**src/rtl/shared_pkg.sv**
```systemverilog
// Shared FIFO constants and the read/write outcome type.
package shared_pkg;

  localparam int FIFO_WIDTH_DEF = 16;
  localparam int FIFO_DEPTH_DEF = 8;

  typedef enum logic [1:0] {
    OP_NONE,
    OP_OK,
    OP_REJECT
  } op_result_e;

endpackage

```
**src/rtl/fifo_mem.sv**
```systemverilog
// Register array with one write port and one registered read port.
module fifo_mem #(
  parameter int FIFO_WIDTH = 16,
  parameter int FIFO_DEPTH = 8,
  parameter int PTR_W      = $clog2(FIFO_DEPTH)
) (
  input  logic                  clk,
  input  logic                  rst_n,
  input  logic                  we,
  input  logic [PTR_W-1:0]      waddr,
  input  logic [FIFO_WIDTH-1:0] wdata,
  input  logic                  re,
  input  logic [PTR_W-1:0]      raddr,
  output logic [FIFO_WIDTH-1:0] rdata
);

  logic [FIFO_WIDTH-1:0] mem [0:FIFO_DEPTH-1];

  // Storage is deliberately not reset; only the read register is.
  always_ff @(posedge clk) begin
    if (we) mem[waddr] <= wdata;
  end

  always_ff @(posedge clk) begin
    if (!rst_n)  rdata <= '0;
    else if (re) rdata <= mem[raddr];
  end

endmodule

```
**src/rtl/sync_fifo_prog.sv**
```systemverilog
// Synchronous FIFO with programmable almost-full/empty thresholds, flush and read-valid.
module sync_fifo_prog
  import shared_pkg::*;
#(
  parameter int FIFO_WIDTH = FIFO_WIDTH_DEF,
  parameter int FIFO_DEPTH = FIFO_DEPTH_DEF,
  parameter int CNT_W      = $clog2(FIFO_DEPTH + 1)
) (
  input  logic                  clk,
  input  logic                  rst_n,
  input  logic [FIFO_WIDTH-1:0] data_in,
  input  logic                  wr_en,
  input  logic                  rd_en,
  input  logic                  flush,
  input  logic [CNT_W-1:0]      af_thresh,
  input  logic [CNT_W-1:0]      ae_thresh,
  output logic [FIFO_WIDTH-1:0] data_out,
  output logic                  rd_valid,
  output logic                  wr_ack,
  output logic                  overflow,
  output logic                  underflow,
  output logic                  full,
  output logic                  empty,
  output logic                  almostfull,
  output logic                  almostempty,
  output logic [CNT_W-1:0]      count
);

  localparam int              PTR_W   = $clog2(FIFO_DEPTH);
  localparam logic [CNT_W-1:0] DEPTH_C = CNT_W'(FIFO_DEPTH);
  localparam logic [PTR_W-1:0] LAST_C  = PTR_W'(FIFO_DEPTH - 1);

  logic [PTR_W-1:0] wr_ptr;
  logic [PTR_W-1:0] rd_ptr;
  logic [CNT_W-1:0] count_next;
  logic [CNT_W-1:0] af_eff;
  logic [CNT_W-1:0] ae_eff;
  logic             wr_ok;
  logic             rd_ok;

  // Explicit wrap so non-power-of-two depths work.
  function automatic logic [PTR_W-1:0] ptr_inc(input logic [PTR_W-1:0] p);
    return (p == LAST_C) ? '0 : p + 1'b1;
  endfunction

  assign full        = (count == DEPTH_C);
  assign empty       = (count == '0);
  assign wr_ok       = wr_en && !full;
  assign rd_ok       = rd_en && !empty;
  assign count_next  = count + CNT_W'(wr_ok) - CNT_W'(rd_ok);

  assign af_eff      = (af_thresh > DEPTH_C) ? DEPTH_C : af_thresh;
  assign ae_eff      = (ae_thresh > DEPTH_C) ? DEPTH_C : ae_thresh;
  assign almostfull  = (count >= af_eff);
  assign almostempty = (count <= ae_eff);

  always_ff @(posedge clk) begin
    if (!rst_n) begin
      wr_ptr    <= '0;
      rd_ptr    <= '0;
      count     <= '0;
      wr_ack    <= 1'b0;
      overflow  <= 1'b0;
      underflow <= 1'b0;
      rd_valid  <= 1'b0;
    end else if (flush) begin
      wr_ptr    <= '0;
      rd_ptr    <= '0;
      count     <= '0;
      wr_ack    <= 1'b0;
      overflow  <= 1'b0;
      underflow <= 1'b0;
      rd_valid  <= 1'b0;
    end else begin
      if (wr_ok) wr_ptr <= ptr_inc(wr_ptr);
      if (rd_ok) rd_ptr <= ptr_inc(rd_ptr);
      count     <= count_next;
      wr_ack    <= wr_ok;
      overflow  <= wr_en && full;
      underflow <= rd_en && empty;
      rd_valid  <= rd_ok;
    end
  end

  fifo_mem #(
    .FIFO_WIDTH(FIFO_WIDTH),
    .FIFO_DEPTH(FIFO_DEPTH),
    .PTR_W     (PTR_W)
  ) u_mem (
    .clk  (clk),
    .rst_n(rst_n),
    .we   (wr_ok && rst_n && !flush),
    .waddr(wr_ptr),
    .wdata(data_in),
    .re   (rd_ok && !flush),
    .raddr(rd_ptr),
    .rdata(data_out)
  );

endmodule

```
**config.mk**
```make
export PLATFORM = ihp-sg13g2
export DESIGN_NAME = sync_fifo_prog
export DESIGN_NICKNAME = d
export VERILOG_FILES = /design/src/rtl/shared_pkg.sv /design/src/rtl/fifo_mem.sv /design/src/rtl/sync_fifo_prog.sv
export SDC_FILE = /design/constraint.sdc
export NUM_CORES = 1
export LEC_CHECK = 0
export BUFFER_PORTS_ARGS = -buffer_cell sg13g2_buf_2
export CAP_MARGIN = 20
export CORE_MARGIN = 18
export CORE_UTILIZATION = 45
export CTS_BUF_LIST = sg13g2_buf_8
export DETAILED_ROUTE_END_ITERATION = 16
export SKIP_LAST_GASP = 1
export SLEW_MARGIN = 5
export SYNTH_ARGS = -nofsm -noshare
export SYNTH_HDL_FRONTEND = slang
export SYNTH_SLANG_ARGS = --single-unit
```
**constraint.sdc**
```tcl
create_clock -name clk -period 3.6 [get_ports clk]
set_input_delay 0.36 -clock clk [delete_from_list [all_inputs] [get_ports clk]]
set_output_delay 0.36 -clock clk [all_outputs]
set_load 0.03 [all_outputs]
```
; ---- Word-level counts from Yosys, hierarchy flattened
; Memories as Yosys holds them, arrays and structs flattened. A register that Yosys moved wholly into a read port is not among the register bits.
; Cells that the tools add are included.
[totals]
out_inout_bits = 28
n_memories = 1
ff_bits = 14
elab_cells = 39
ram_bits = 128
in_bits = 29
[mem_list]
columns = name, words, word_bits, rd, rd_ports_with_merged_regs, wr, line
row1 = u_mem.mem, 8, 16, 1, 1, 1, fifo_mem.sv:17  ; logic [FIFO_WIDTH-1:0] mem [0:FIFO_DEPTH-1];
[classes]
n_eq_ne = 3
addsub = 4
bitwise = 1
mux = 6
n_reduce_logical = 13
magnitude_cmp = 4
[op_table]
columns = op, count
row1 = "4-bit > comparator, second input constant", 2
row2 = 4-bit 2-to-1 mux, 2
row3 = 1-bit logical AND, 7
row4 = "3-bit by 1-bit adder with 3-bit output, second input constant", 2
row5 = "3-bit == test, second input constant", 2
row6 = 3-bit 2-to-1 mux, 2
row7 = 4-bit by 1-bit adder with 4-bit output, 1
row8 = "4-bit == test, second input constant", 1
row9 = 4-bit greater-or-equal comparator, 1
row10 = 4-bit <= comparator, 1
row11 = 1-bit logical NOT, 4
row12 = 4-bit logical NOT, 1
row13 = 4-bit by 1-bit subtractor with 4-bit output, 1
row14 = 1-bit 2-to-1 mux, 2
row15 = 2-bit OR reduction, 1
row16 = 1-bit inverter, 1

; ---- Longest topological paths before layout
; Gate-level depths: netlist (run 1).
[depth]
word_depth = 7
ltp_mapped = 8
depth_no_buf = 5

; ---- Cells and area by module
; A second synthesis (run 1) with hierarchy kept.
[unflattened]
hier_cells = 623
area_unflattened_um2 = 13994.5
[by_module_without_submodules]
columns = module, area_per_inst_um2, n_inst, seq_area_each_um2, cells_per_inst
row1 = fifo_mem, 12446.8, 1, 7054.4, 518
row2 = sync_fifo_prog, 1547.7, 1, 685.8, 105

; ---- Worst setup path after synthesis (run 1)
; Ideal clock, no wire load.
[synth_path]
kind = register to register
startpoint = register count[0]
endpoint = register u_mem.rdata[10] (read register of u_mem.mem)
synth_period_minus_slack_ns = 1.380
required_ns = 3.480
arrival_ns = 1.259
n_path_buf = 3
setup_ns = 0.120
setup_slack_ns = 2.220
path_stages_with_launch = 9
path_cell_list = dfrbpq_1 -> buf_16 -> nor4_2 -> nor2b_2 -> and3_1 -> buf_8 -> buf_16 -> a22oi_1 -> nand2_1
[synth_via]
elab_chain_len = 4
[synth_rtl]
columns = item, line
row1 = "start, declared", sync_fifo_prog.sv:26  ; output logic [CNT_W-1:0] count
row2 = "start signal, assigned", sync_fifo_prog.sv:77  ; count <= count_next;
row3 = 4-bit logical NOT, sync_fifo_prog.sv:47  ; assign empty = (count == '0);
row4 = named net empty, sync_fifo_prog.sv:23  ; output logic empty,
row5 = 1-bit logical NOT, sync_fifo_prog.sv:49  ; assign rd_ok = rd_en && !empty;
row6 = 1-bit logical AND, sync_fifo_prog.sv:49
row7 = 1-bit logical AND, sync_fifo_prog.sv:95  ; .re (rd_ok && !flush),
row8 = "end, declared", fifo_mem.sv:14  ; output logic [FIFO_WIDTH-1:0] rdata
; The timed path passes the listed nets, and every way through them passes these cells.
; A chain may end at the register's enable or synchronous reset.

; ---- Final worst setup path (run 1)
[layout_path]
startpoint = register count[1]
endpoint = memory u_mem.mem[3][4]
[layout_via]
elab_chain_len = 7
[layout_rtl]
columns = item, line
row1 = 4-bit == test, sync_fifo_prog.sv:46  ; assign full = (count == DEPTH_C);
row2 = 1-bit logical NOT, sync_fifo_prog.sv:48  ; assign wr_ok = wr_en && !full;
row3 = 1-bit logical AND, sync_fifo_prog.sv:48
row4 = 1-bit logical AND (2 in series), sync_fifo_prog.sv:92  ; .we (wr_ok && rst_n && !flush),
row5 = 1-bit 2-to-1 mux, fifo_mem.sv:21  ; if (we) mem[waddr] <= wdata;
row6 = 1-bit 2-to-1 mux (not written as such), fifo_mem.sv:21
row7 = "end, declared", fifo_mem.sv:17
; Every way passes these cells.

==> results_tabular.tex, run 1 <==
\begin{tabular}{lr}
\hline
Metric & Value \\
\hline
\multicolumn{2}{l}{\textbf{Run status}} \\
Result of the run & complete, but fails checks \\
Violations in the final reports & fanout limit \\
\multicolumn{2}{l}{\textbf{Route}} \\
Detailed-route via count & 4495 \\
Via-per-instance ratio & slightly below 6 \\
Final routed wire length divided by cell count & 28.90 um \\
Count of antenna-violating nets left after detailed routing & 0 \\
DRC violation total after the first TritonRoute iteration & between 200 and 250 \\
Post-route DRC & 0 \\
Iteration count of the initial detailed-routing pass & 4 \\
Total Wirelength & around 22 mm \\
\multicolumn{2}{l}{\textbf{Synthesis}} \\
Count of distinct cell types in the synthesized netlist & 33 \\
Warnings, synthesis & 1 \\
Post-synthesis instance area & about 14000 um\^{}2 \\
Cell count after synthesis & 515 \\
Yosys reg bits & about 160 \\
Mean cell area of the mapped netlist & about 26 um\^{}2 \\
Share of the yosys chip area belonging to registers & 0.5722 \\
\multicolumn{2}{l}{\textbf{Place}} \\
DP Area & roughly 15000 um\^{}2 \\
Global placer's final weighted congestion & around 0.47 \\
HPWL after detailed placement & approximately 16 mm \\
Place WS & 1619 ps \\
Total of buffers placed on input and output ports & 56 \\
\multicolumn{2}{l}{\textbf{Setup path}} \\
CP Capture Type & flop \\
Worst endpoint data arrival time & approximately 2000 ps \\
Worst Setup EP & u\_mem.mem[3][4]\$\_DFFE\_PP\_ \\
CP Class & reg -> reg \\
Launch point of the worst reg-to-reg path & count[1]\$\_SDFF\_PP0\_ \\
Req. time, crit path & approximately 3800 ps \\
Worst setup startpoint & count[1]\$\_SDFF\_PP0\_ \\
Register-to-Register Setup Slack & between 1500 and 2000 ps \\
Maximum fanout count along the critical path & 7 \\
Reg2Reg Depth & 7 \\
Startpoint type of the worst setup path & flop \\
Capturing point of the worst reg2reg path & u\_mem.mem[3][4]\$\_DFFE\_PP\_ \\
\multicolumn{2}{l}{\textbf{GRT}} \\
Global-route wire length before repair & 34.57 mm \\
Initial antenna violation count & 0 \\
Combined global-route utilization of all metal layers & 0.06842 \\
Maximum number of pins on one net before global-route repair & 17 \\
Remaining Overflow, GRT & 0 \\
Number of global-route vias before repair & 4944 \\
\multicolumn{2}{l}{\textbf{STA}} \\
Final sum of negative setup slack & 0 ps \\
Worst clock skew & approximately 7.2 ps \\
Upper clock frequency limit & around 550 MHz \\
Fin. Hold Viols & 0 \\
Slew at the pin with the worst max-slew slack & about 470 ps \\
Worst max-slew margin expressed relative to the limit & 0.8117 \\
Number of max-fanout violations in the final report & 1 \\
Final-report setup violation count & 0 \\
Final worst slack & roughly 1800 ps \\
RSZ-0062 raised after global routing & false \\
Number of max-slew violations in the final report & 0 \\
Share of the clock period used by the worst path after layout & 0.5057 \\
Post-route minimum period & 1820 ps \\
\multicolumn{2}{l}{\textbf{Finish}} \\
FF+latch area & 7740 um\^{}2 \\
Number of filler instances in the final layout & roughly 1500 \\
Post-layout net count & just under 800 \\
Commonest non-fill, non-tap cells in the layout & 158 x sg13g2\_dfrbpq\_1, 158 x sg13g2\_tiehi, 128 x sg13g2\_mux2\_1, 56 x sg13g2\_buf\_2, 49 x sg13g2\_buf\_8 \\
Area taken by multi-input logic gates & slightly below 5000 um\^{}2 \\
Ratio of cells with drive above 1 in the final layout & 0.1503 \\
Final std cell area, no fill & between 15000 and 20000 um\^{}2 \\
Synthesis-to-finish area growth & 16.31\% \\
Diodes inserted & 0 \\
\multicolumn{2}{l}{\textbf{Clock network}} \\
CTS clock-pin slew for the worst setup and hold paths & approximately 30 ps \\
Hold buffer count at cts & 0 \\
Number of clock sinks & roughly 160 \\
Clock Latency Late Sink & $\sim$310 ps \\
Setup bufs post-CTS & 0 \\
CTS resizes & 0 \\
Clock tree from TritonCTS & done \\
Clock H-tree levels & 5 \\
Clock Tree Buf Depth & 3 \\
Root buffer cell & sg13g2\_buf\_8 \\
Total clock buffers created by CTS & 49 \\
\multicolumn{2}{l}{\textbf{Floorplan}} \\
CORE AREA & $\sim$29000 um\^{}2 \\
Initial core utilization & 0.4602 \\
Well tap count & 0 \\
Die extent in x & approximately 210 um \\
Row count & 45 \\
Number of ports placed on the die boundary & 57 \\
Die height & $\sim$210 um \\
Total Die Area & about 44000 um\^{}2 \\
\multicolumn{2}{l}{\textbf{Power and ir drop}} \\
Switching share of power & 0.1508 \\
Clock share of power & 0.359 \\
Static leakage & between 900 and 1000 nW \\
Gate power share & 0.043 \\
Seq pwr share & 0.598 \\
Switching Power & 0.6391 mW \\
Internal portion of total power & approximately 3.6 mW \\
Worst IR drop on VDD & approximately 2.3 mV \\
Power per unit of standard cell area & 269.4 nW/um\^{}2 \\
\multicolumn{2}{l}{\textbf{Run}} \\
Max-cap violations & 0 \\
\multicolumn{2}{l}{\textbf{Min path}} \\
Hold depth & 2 \\
Worst hold path type & in -> reg \\
\hline
\end{tabular}
cell usage after synthesis, drive strengths merged:
master | number | area (um^2)
o21ai | 7 | 63.50
a21oi | 8 | 78.02
inv | 7 | 38.10
mux4 | 32 | 1219
nor2b | 3 | 30.84
nand2 | 40 | 301.2
buf | 52 | 883.6
or3 | 2 | 25.40
or2 | 1 | 9.072
and3 | 2 | 25.40
xor2 | 5 | 72.58
nor4 | 1 | 21.77
tiehi | 1 | 7.258
dfrbpq | 158 | 7740
nand3 | 7 | 63.50
a221oi | 2 | 29.03
a21o | 4 | 50.80
mux2 | 128 | 2322
nand3b | 3 | 38.10
nand2b | 5 | 45.36
nor3 | 9 | 103.4
a22oi | 18 | 195.3
xnor2 | 2 | 29.03
nor2 | 18 | 134.3
layout make-up:
type                    instances  area share
clock buffers                  49     0.07345
clock inverters                 2   0.0006919
inverters                       7    0.002422
multi-input cells             297      0.3088
flip-flops and latches        158      0.4919
tie cells                     158     0.07288
repair buffers                 94     0.04982
critical path, cell delays in order, from the launching register on:
cell and delay, ps:
sg13g2_dfrbpq_1 270, sg13g2_nor3_2 90, sg13g2_nand2_2 80, sg13g2_nand3b_1 190
sg13g2_nor2_1 420, sg13g2_buf_1 260, sg13g2_buf_1 200, sg13g2_mux2_1 200
power by group through the flow:
stage                     sequential, mW  clock [mW]  combinational, mW
after floorplan                     2.55           0              0.149
after global placement              2.55           0              0.177
after detailed placement            2.55           0              0.181
after CTS                           2.53        1.55              0.183
after global routing                2.54        1.62              0.202
final                               2.54        1.52              0.184
layer usage:
layer | wire length (um) | global-route usage | share of wire | vias to the layer above
Metal4 | 653 | 0.003502 | 0.030 | 0
Metal2 | 11960 | 0.1721 | 0.54 | 2046
Metal3 | 9496 | 0.1059 | 0.43 | 94
Metal1 | - | - | - | 2355
Metal5 | 0 | 0 | 0 | -
cell families after synthesis:
family	Yosys count	share of synthesized area
xor gates and xnor gates	7	0.007511
buffers and inverters	59	0.06814
and+or+nand+nor	91	0.05902
muxes	160	0.2618
other	1	0.0005365
DFF	158	0.5722
AOI/OAI and AO/OA	39	0.03080
worst min-delay path by stage:
stage / slack (ps) / from / endpoint
2_1_floorplan: 300 / u_mem.mem[1][10]$_DFFE_PP_ / u_mem.mem[1][10]$_DFFE_PP_
3_3_place_gp: 270 / u_mem.rdata[1]$_SDFFE_PN0P_ / u_mem.rdata[1]$_SDFFE_PN0P_
3_5_place_dp: 270 / u_mem.rdata[2]$_SDFFE_PN0P_ / u_mem.rdata[2]$_SDFFE_PN0P_
4_1_cts: 240 / rd_en / underflow$_SDFF_PP0_
5_1_grt: 240 / rd_en / underflow$_SDFF_PP0_
6_report: 270 / rd_en / underflow$_SDFF_PP0_
registers in the layout (all words and copies together) (netlist names):
signal,count
count,4
wr_ptr,3
rd_ptr,3
underflow,1
u_mem.rdata,16
u_mem.mem,128
rd_valid,1
overflow,1
wr_ack,1
per-stage QoR:
stage          hold WS [ps]  std cells    util  power, mW
3_5_place_dp          274.3        714  0.4956      2.735
2_1_floorplan         298.5        672       -      2.695
4_1_cts               243.4        765  0.5353      4.263
3_3_place_gp          268.6        714  0.4956      2.729
6_report              272.9        765  0.5353      4.239
5_1_grt               243.5        765  0.5353      4.360
No activity file was read; power rests on OpenSTA's default activity.
==> inputs of run 2 (changes only) <==
Clock period 3.6 ns to 1.7 ns, I/O delays scaled along.
==> run 2 against run 1 <==
Against the previous run: the flow still finishes with violations (fanout limit); non-clock buffer count grew 7; first-iteration DRC count shrank 14%; clock power grew 110%; flip-flop and latch count is the same; die area is the same; largest power group unchanged; highest routed layer is now Metal5.
==> results_tabular.tex, run 2 (synthesized netlist as in run 1, its figures left out) <==
\begin{tabular}{lr}
\hline
Metric & Value \\
\hline
\multicolumn{2}{l}{\textbf{GRT}} \\
Maximum number of pins on one net before global-route repair & 17 \\
Initial antenna violation count & 0 \\
Global-route wire length before repair & between 30 and 40 mm \\
Number of global-route vias before repair & a little under 5000 \\
Remaining Overflow, GRT & 0 \\
Combined global-route utilization of all metal layers & 0.06993 \\
\multicolumn{2}{l}{\textbf{Route}} \\
Total length of routed Metal3 wires & about 10 mm \\
Count of antenna-violating nets left after detailed routing & 0 \\
Detailed-route via count & $\sim$4400 \\
Wire length on Metal4 & 568 um \\
DRC violation total after the first TritonRoute iteration & about 190 \\
Via-per-instance ratio & 5.738 \\
Iteration count of the initial detailed-routing pass & 4 \\
Post-route DRC & 0 \\
Final routed wire length divided by cell count & just under 30 um \\
Total Wirelength & approximately 22 mm \\
Total routed wire length on the Metal2 layer & 11.78 mm \\
\multicolumn{2}{l}{\textbf{Clock network}} \\
Total clock buffers created by CTS & 49 \\
Clock Tree Buf Depth & 3 \\
Hold buffer count at cts & 0 \\
Clock tree from TritonCTS & done \\
Clock Latency Late Sink & between 300 and 400 ps \\
Clock H-tree levels & 5 \\
CTS clock-pin slew for the worst setup and hold paths & around 30 ps \\
Setup bufs post-CTS & 0 \\
CTS resizes & 0 \\
Root buffer cell & sg13g2\_buf\_8 \\
Number of clock sinks & approximately 160 \\
\multicolumn{2}{l}{\textbf{Power and ir drop}} \\
Worst IR drop on VDD & 7.532 mV \\
Seq pwr share & 0.599 \\
Clock share of power & 0.357 \\
Gate power share & 0.043 \\
Internal portion of total power & around 7.6 mW \\
Total chip power & between 8 and 9 mW \\
Power per unit of standard cell area & around 560 nW/um\^{}2 \\
Switching share of power & 0.1492 \\
Static leakage & about 940 nW \\
Switching Power & 1.337 mW \\
\multicolumn{2}{l}{\textbf{STA}} \\
Share of the clock period used by the worst path after layout & 0.9053 \\
RSZ-0062 raised after global routing & false \\
Number of max-fanout violations in the final report & 1 \\
Slew at the pin with the worst max-slew slack & approximately 370 ps \\
Final sum of negative setup slack & 0 ps \\
Number of max-slew violations in the final report & 0 \\
Final-report setup violation count & 0 \\
Upper clock frequency limit & roughly 650 MHz \\
Worst clock skew & 11.12 ps \\
Post-route minimum period & roughly 1500 ps \\
Worst max-slew margin expressed relative to the limit & 0.8522 \\
Fin. Hold Viols & 0 \\
\multicolumn{2}{l}{\textbf{Setup path}} \\
CP Class & reg -> out \\
Maximum fanout count along the critical path & 6 \\
Reg2Reg Depth & 6 \\
Worst endpoint data arrival time & roughly 1400 ps \\
Req. time, crit path & about 1500 ps \\
Startpoint type of the worst setup path & flop \\
CP Capture Type & output pin \\
\multicolumn{2}{l}{\textbf{Finish}} \\
Synthesis-to-finish area growth & 17.34\% \\
Number of flip-flops in the largest register & 128 \\
Post-layout net count & between 800 and 900 \\
Number of filler instances in the final layout & around 1600 \\
Final instance count without filler cells & between 700 and 800 \\
Commonest non-fill, non-tap cells in the layout & 158 x sg13g2\_dfrbpq\_1, 158 x sg13g2\_tiehi, 128 x sg13g2\_mux2\_1, 63 x sg13g2\_buf\_2, 51 x sg13g2\_buf\_8 \\
Register bank with the most flops & u\_mem.mem \\
Final std cell area, no fill & 15870 um\^{}2 \\
Largest regs & u\_mem.mem (128), u\_mem.rdata (16), count (4) \\
Diodes inserted & 0 \\
Ratio of cells with drive above 1 in the final layout & 0.1684 \\
\multicolumn{2}{l}{\textbf{Floorplan}} \\
Total Die Area & 43840 um\^{}2 \\
Number of ports placed on the die boundary & 57 \\
Row count & 45 \\
Initial core utilization & 0.4602 \\
Die extent in x & $\sim$210 um \\
Die height & between 200 and 250 um \\
Well tap count & 0 \\
CORE AREA & approximately 29000 um\^{}2 \\
\multicolumn{2}{l}{\textbf{Place}} \\
Cells after DPL & roughly 720 \\
Total of buffers placed on input and output ports & between 50 and 60 \\
HPWL after detailed placement & about 17 mm \\
DP Area & $\sim$15000 um\^{}2 \\
Global placer's final weighted congestion & around 0.47 \\
\multicolumn{2}{l}{\textbf{Run status}} \\
Result of the run & complete, but fails checks \\
Violations in the final reports & fanout limit \\
\multicolumn{2}{l}{\textbf{Run}} \\
Max-cap violations & 0 \\
\multicolumn{2}{l}{\textbf{Min path}} \\
Worst hold path type & in -> reg \\
Hold depth & 2 \\
\hline
\end{tabular}
==> run 2: changes by cell type in the layout (fill, tap and decap cells not counted) <==
cell	before	now
sg13g2_buf_8	49	51
sg13g2_buf_1	38	30
sg13g2_buf_2	56	63
sg13g2_buf_4	0	6
==> run 2: power by group through the flow <==
stage	combinational, mW	clock, mW	sequential (mW)
final	0.390	3.20	5.37
after global routing	0.430	3.41	5.39
after CTS	0.386	3.25	5.37
after detailed placement	0.383	0	5.41
after global placement	0.375	0	5.41
after floorplan	0.314	0	5.39
==> run 2: cell type report <==
class	instances	area, um^2	share of cell area
sequential	158	7740	0.4876
clock buffer	49	1156	0.07281
timing repair buffer	101	923.5	0.05818
multi-input combinational	297	4859	0.3061
inverter	7	38.10	0.002400
clock inverter	2	10.89	0.0006858
tie	158	1147	0.07224
==> run 2: critical path, cell delays in order (launching register included) <==
cell	delay, ps
sg13g2_dfrbpq_1	250
sg13g2_buf_1	170
sg13g2_inv_1	110
sg13g2_o21ai_1	120
sg13g2_a22oi_1	110
sg13g2_nor2_1	100
sg13g2_o21ai_1	80
sg13g2_buf_2	120
==> run 2: routing by layer <==
layer / share of wire / up-vias / track usage
Metal1: - / 2370 / -
Metal2: 0.53 / 1974 / 0.1676
Metal3: 0.45 / 84 / 0.1152
Metal4: 0.025 / 2 / 0.002902
Metal5: 0.00058 / - / 0
==> run 2: final timing paths <==
check                                            startpoint                          end  slack, ps
worst min-delay path                                  rd_en         underflow$_SDFF_PP0_         80
worst max register to register          count[2]$_SDFF_PP0_    u_mem.mem[1][3]$_DFFE_PP_        270
worst max-delay path                    count[0]$_SDFF_PP0_                  almostempty        160
worst min register to register  u_mem.rdata[3]$_SDFFE_PN0P_  u_mem.rdata[3]$_SDFFE_PN0P_        280
==> run 2: stage by stage <==
step	setup slack, ps	hold WS [ps]	utilization
4_1_cts	147.7	61.58	0.5401
5_1_grt	28.23	69.47	0.5401
3_5_place_dp	252.8	279.8	0.5004
3_3_place_gp	279.4	272.7	0.5004
6_report	161.1	83.48	0.5401
2_1_floorplan	320.4	298.5	-
==> inputs of run 3 (changes only) <==
Settings changed: CORE_UTILIZATION 45 to 60, PLACE_DENSITY set to 0.83.
==> run 3 against run 2 <==
Against the previous run: the flow still finishes with violations (fanout limit); non-clock buffer count down 3; cell count down 0.39%; first-iteration DRC count up 50%; cell area down 0.46%; core utilization up 18 points; wire length up 0.98%; clock power about the same; maximum frequency up 0.21%; critical path type unchanged; largest power group unchanged.
==> results_tabular.tex, run 3 (synthesized netlist as in run 1, its figures left out) <==
\begin{tabular}{lr}
\hline
Metric & Value \\
\hline
\multicolumn{2}{l}{\textbf{Route}} \\
Post-route DRC & 0 \\
Wire length on Metal4 & about 470 um \\
Iteration count of the initial detailed-routing pass & 4 \\
Total length of routed Metal3 wires & approximately 9.4 mm \\
Final routed wire length divided by cell count & around 29 um \\
Total routed wire length on the Metal2 layer & roughly 13 mm \\
Detailed-route via count & 4519 \\
Total Wirelength & 22.56 mm \\
Via-per-instance ratio & approximately 5.9 \\
Count of antenna-violating nets left after detailed routing & 0 \\
DRC violation total after the first TritonRoute iteration & 282 \\
\multicolumn{2}{l}{\textbf{Setup path}} \\
Launch point of the worst reg-to-reg path & count[2]\$\_SDFF\_PP0\_ \\
Req. time, crit path & about 1500 ps \\
Worst endpoint data arrival time & roughly 1400 ps \\
Crit path cell chain & buf\_1 -> inv\_1 -> o21ai\_1 -> a22oi\_1 -> a22oi\_1 -> o21ai\_1 -> buf\_2 \\
Register-to-Register Setup Slack & 220 ps \\
CP Class & reg -> out \\
Maximum fanout count along the critical path & 6 \\
CP Capture Type & output pin \\
Reg2Reg Depth & 6 \\
Slowest-stage cell, CP & sg13g2\_dfrbpq\_1 \\
Stage delay of the slowest cell on the critical path & 250 ps \\
Worst setup startpoint & count[0]\$\_SDFF\_PP0\_ \\
Startpoint type of the worst setup path & flop \\
\multicolumn{2}{l}{\textbf{STA}} \\
Post-route minimum period & roughly 1500 ps \\
Number of max-fanout violations in the final report & 1 \\
Number of max-slew violations in the final report & 0 \\
Fin. Hold Viols & 0 \\
Slew at the pin with the worst max-slew slack & 365.7 ps \\
Final sum of negative setup slack & 0 ps \\
Share of the clock period used by the worst path after layout & 0.9033 \\
Final-report setup violation count & 0 \\
Worst clock skew & 9.039 ps \\
Worst max-slew margin expressed relative to the limit & 0.8541 \\
RSZ-0062 raised after global routing & false \\
Final worst slack & between 150 and 200 ps \\
Upper clock frequency limit & 651.2 MHz \\
\multicolumn{2}{l}{\textbf{GRT}} \\
Number of global-route vias before repair & approximately 5000 \\
Initial antenna violation count & 0 \\
Metal2 demand-to-capacity share in global routing & 0.2301 \\
Combined global-route utilization of all metal layers & 0.09027 \\
Global route hottest layer & Metal2 \\
Maximum number of pins on one net before global-route repair & 17 \\
Metal3 demand-to-capacity share in global routing & 0.1399 \\
Global-route track usage on Metal4 & 0.0006490 \\
Global-route wire length before repair & approximately 35 mm \\
Remaining Overflow, GRT & 0 \\
\multicolumn{2}{l}{\textbf{Finish}} \\
Post-layout net count & 798 \\
Final std cell area, no fill & approximately 16000 um\^{}2 \\
Ratio of cells with drive above 1 in the final layout & 0.1586 \\
Number of flip-flops in the largest register & between 100 and 150 \\
Synthesis-to-finish area growth & 16.81\% \\
Largest regs & u\_mem.mem (128), u\_mem.rdata (16), count (4) \\
Register bank with the most flops & u\_mem.mem \\
Diodes inserted & 0 \\
Commonest non-fill, non-tap cells in the layout & 158 x sg13g2\_dfrbpq\_1, 158 x sg13g2\_tiehi, 128 x sg13g2\_mux2\_1, 60 x sg13g2\_buf\_2, 50 x sg13g2\_buf\_8 \\
Final core utilization & 0.7157 \\
\multicolumn{2}{l}{\textbf{Min path}} \\
Worst hold start & rd\_en \\
Worst hold path type & in -> reg \\
Hold depth & 2 \\
\multicolumn{2}{l}{\textbf{Floorplan}} \\
Total Die Area & about 35000 um\^{}2 \\
Die extent in x & $\sim$190 um \\
Row count & 39 \\
Number of ports placed on the die boundary & 57 \\
Die height & 186.2 um \\
Initial core utilization & 0.6128 \\
Well tap count & 0 \\
CORE AREA & 22080 um\^{}2 \\
\multicolumn{2}{l}{\textbf{Place}} \\
DP Area & around 15000 um\^{}2 \\
Place WS & about 250 ps \\
HPWL after detailed placement & around 16 mm \\
Global placer's final weighted congestion & $\sim$0.51 \\
Total of buffers placed on input and output ports & 56 \\
\multicolumn{2}{l}{\textbf{Clock network}} \\
Clock Tree Buf Depth & 3 \\
Number of clock sinks & around 160 \\
Hold buffer count at cts & 0 \\
Clock tree from TritonCTS & done \\
Total clock buffers created by CTS & $\sim$50 \\
Root buffer cell & sg13g2\_buf\_8 \\
CTS resizes & 0 \\
Clock Latency Late Sink & 300 ps \\
CTS clock-pin slew for the worst setup and hold paths & $\sim$30 ps \\
Setup bufs post-CTS & 0 \\
Clock H-tree levels & 5 \\
\multicolumn{2}{l}{\textbf{Run}} \\
Max-cap violations & 0 \\
\multicolumn{2}{l}{\textbf{Run status}} \\
Result of the run & complete, but fails checks \\
Violations in the final reports & fanout limit \\
\multicolumn{2}{l}{\textbf{Power and ir drop}} \\
Worst IR drop on VDD & 5.051 mV \\
Power per unit of standard cell area & approximately 570 nW/um\^{}2 \\
Total chip power & about 9 mW \\
Static leakage & 504.3 nW \\
\hline
\end{tabular}
run 3: metal layers:
metal / vias to the layer above / part of all wire
Metal5: - / 0
Metal4: 0 / 0.021
Metal3: 84 / 0.42
Metal2: 2076 / 0.56
Metal1: 2359 / -
run 3: final cells by class:
type | instances | area, um^2
flip-flops and latches | 158 | 7740
clock inverters | 2 | 10.89
tie cells | 158 | 1147
repair buffers | 98 | 851.0
multi-input cells | 297 | 4859
inverters | 7 | 38.10
fillers | 898 | 6276
clock buffers | 49 | 1156
run 3: final timing paths:
check,endpoint
max,almostempty
min,underflow$_SDFF_PP0_
max reg2reg,u_mem.mem[1][5]$_DFFE_PP_
min reg2reg,u_mem.rdata[2]$_SDFFE_PN0P_
run 3: critical path, delay by kind of cell (launching register included):
family                 cells  cell delay (ps)
DFF                        1              250
buffers and inverters      3              400
AOI/OAI and AO/OA          4              400
run 3: stage by stage:
stage	hold WS (ps)	std cells
finish	79.77	769
global route	75.46	769
CTS	63.98	769
detailed placement	274.3	718
global placement	269.9	718
floorplan	298.5	672
run 3: report_power, final:
part	switching, mW	internal, mW
combinational	0.185	0.214
sequential	0.0753	5.30
clock	1.12	2.11
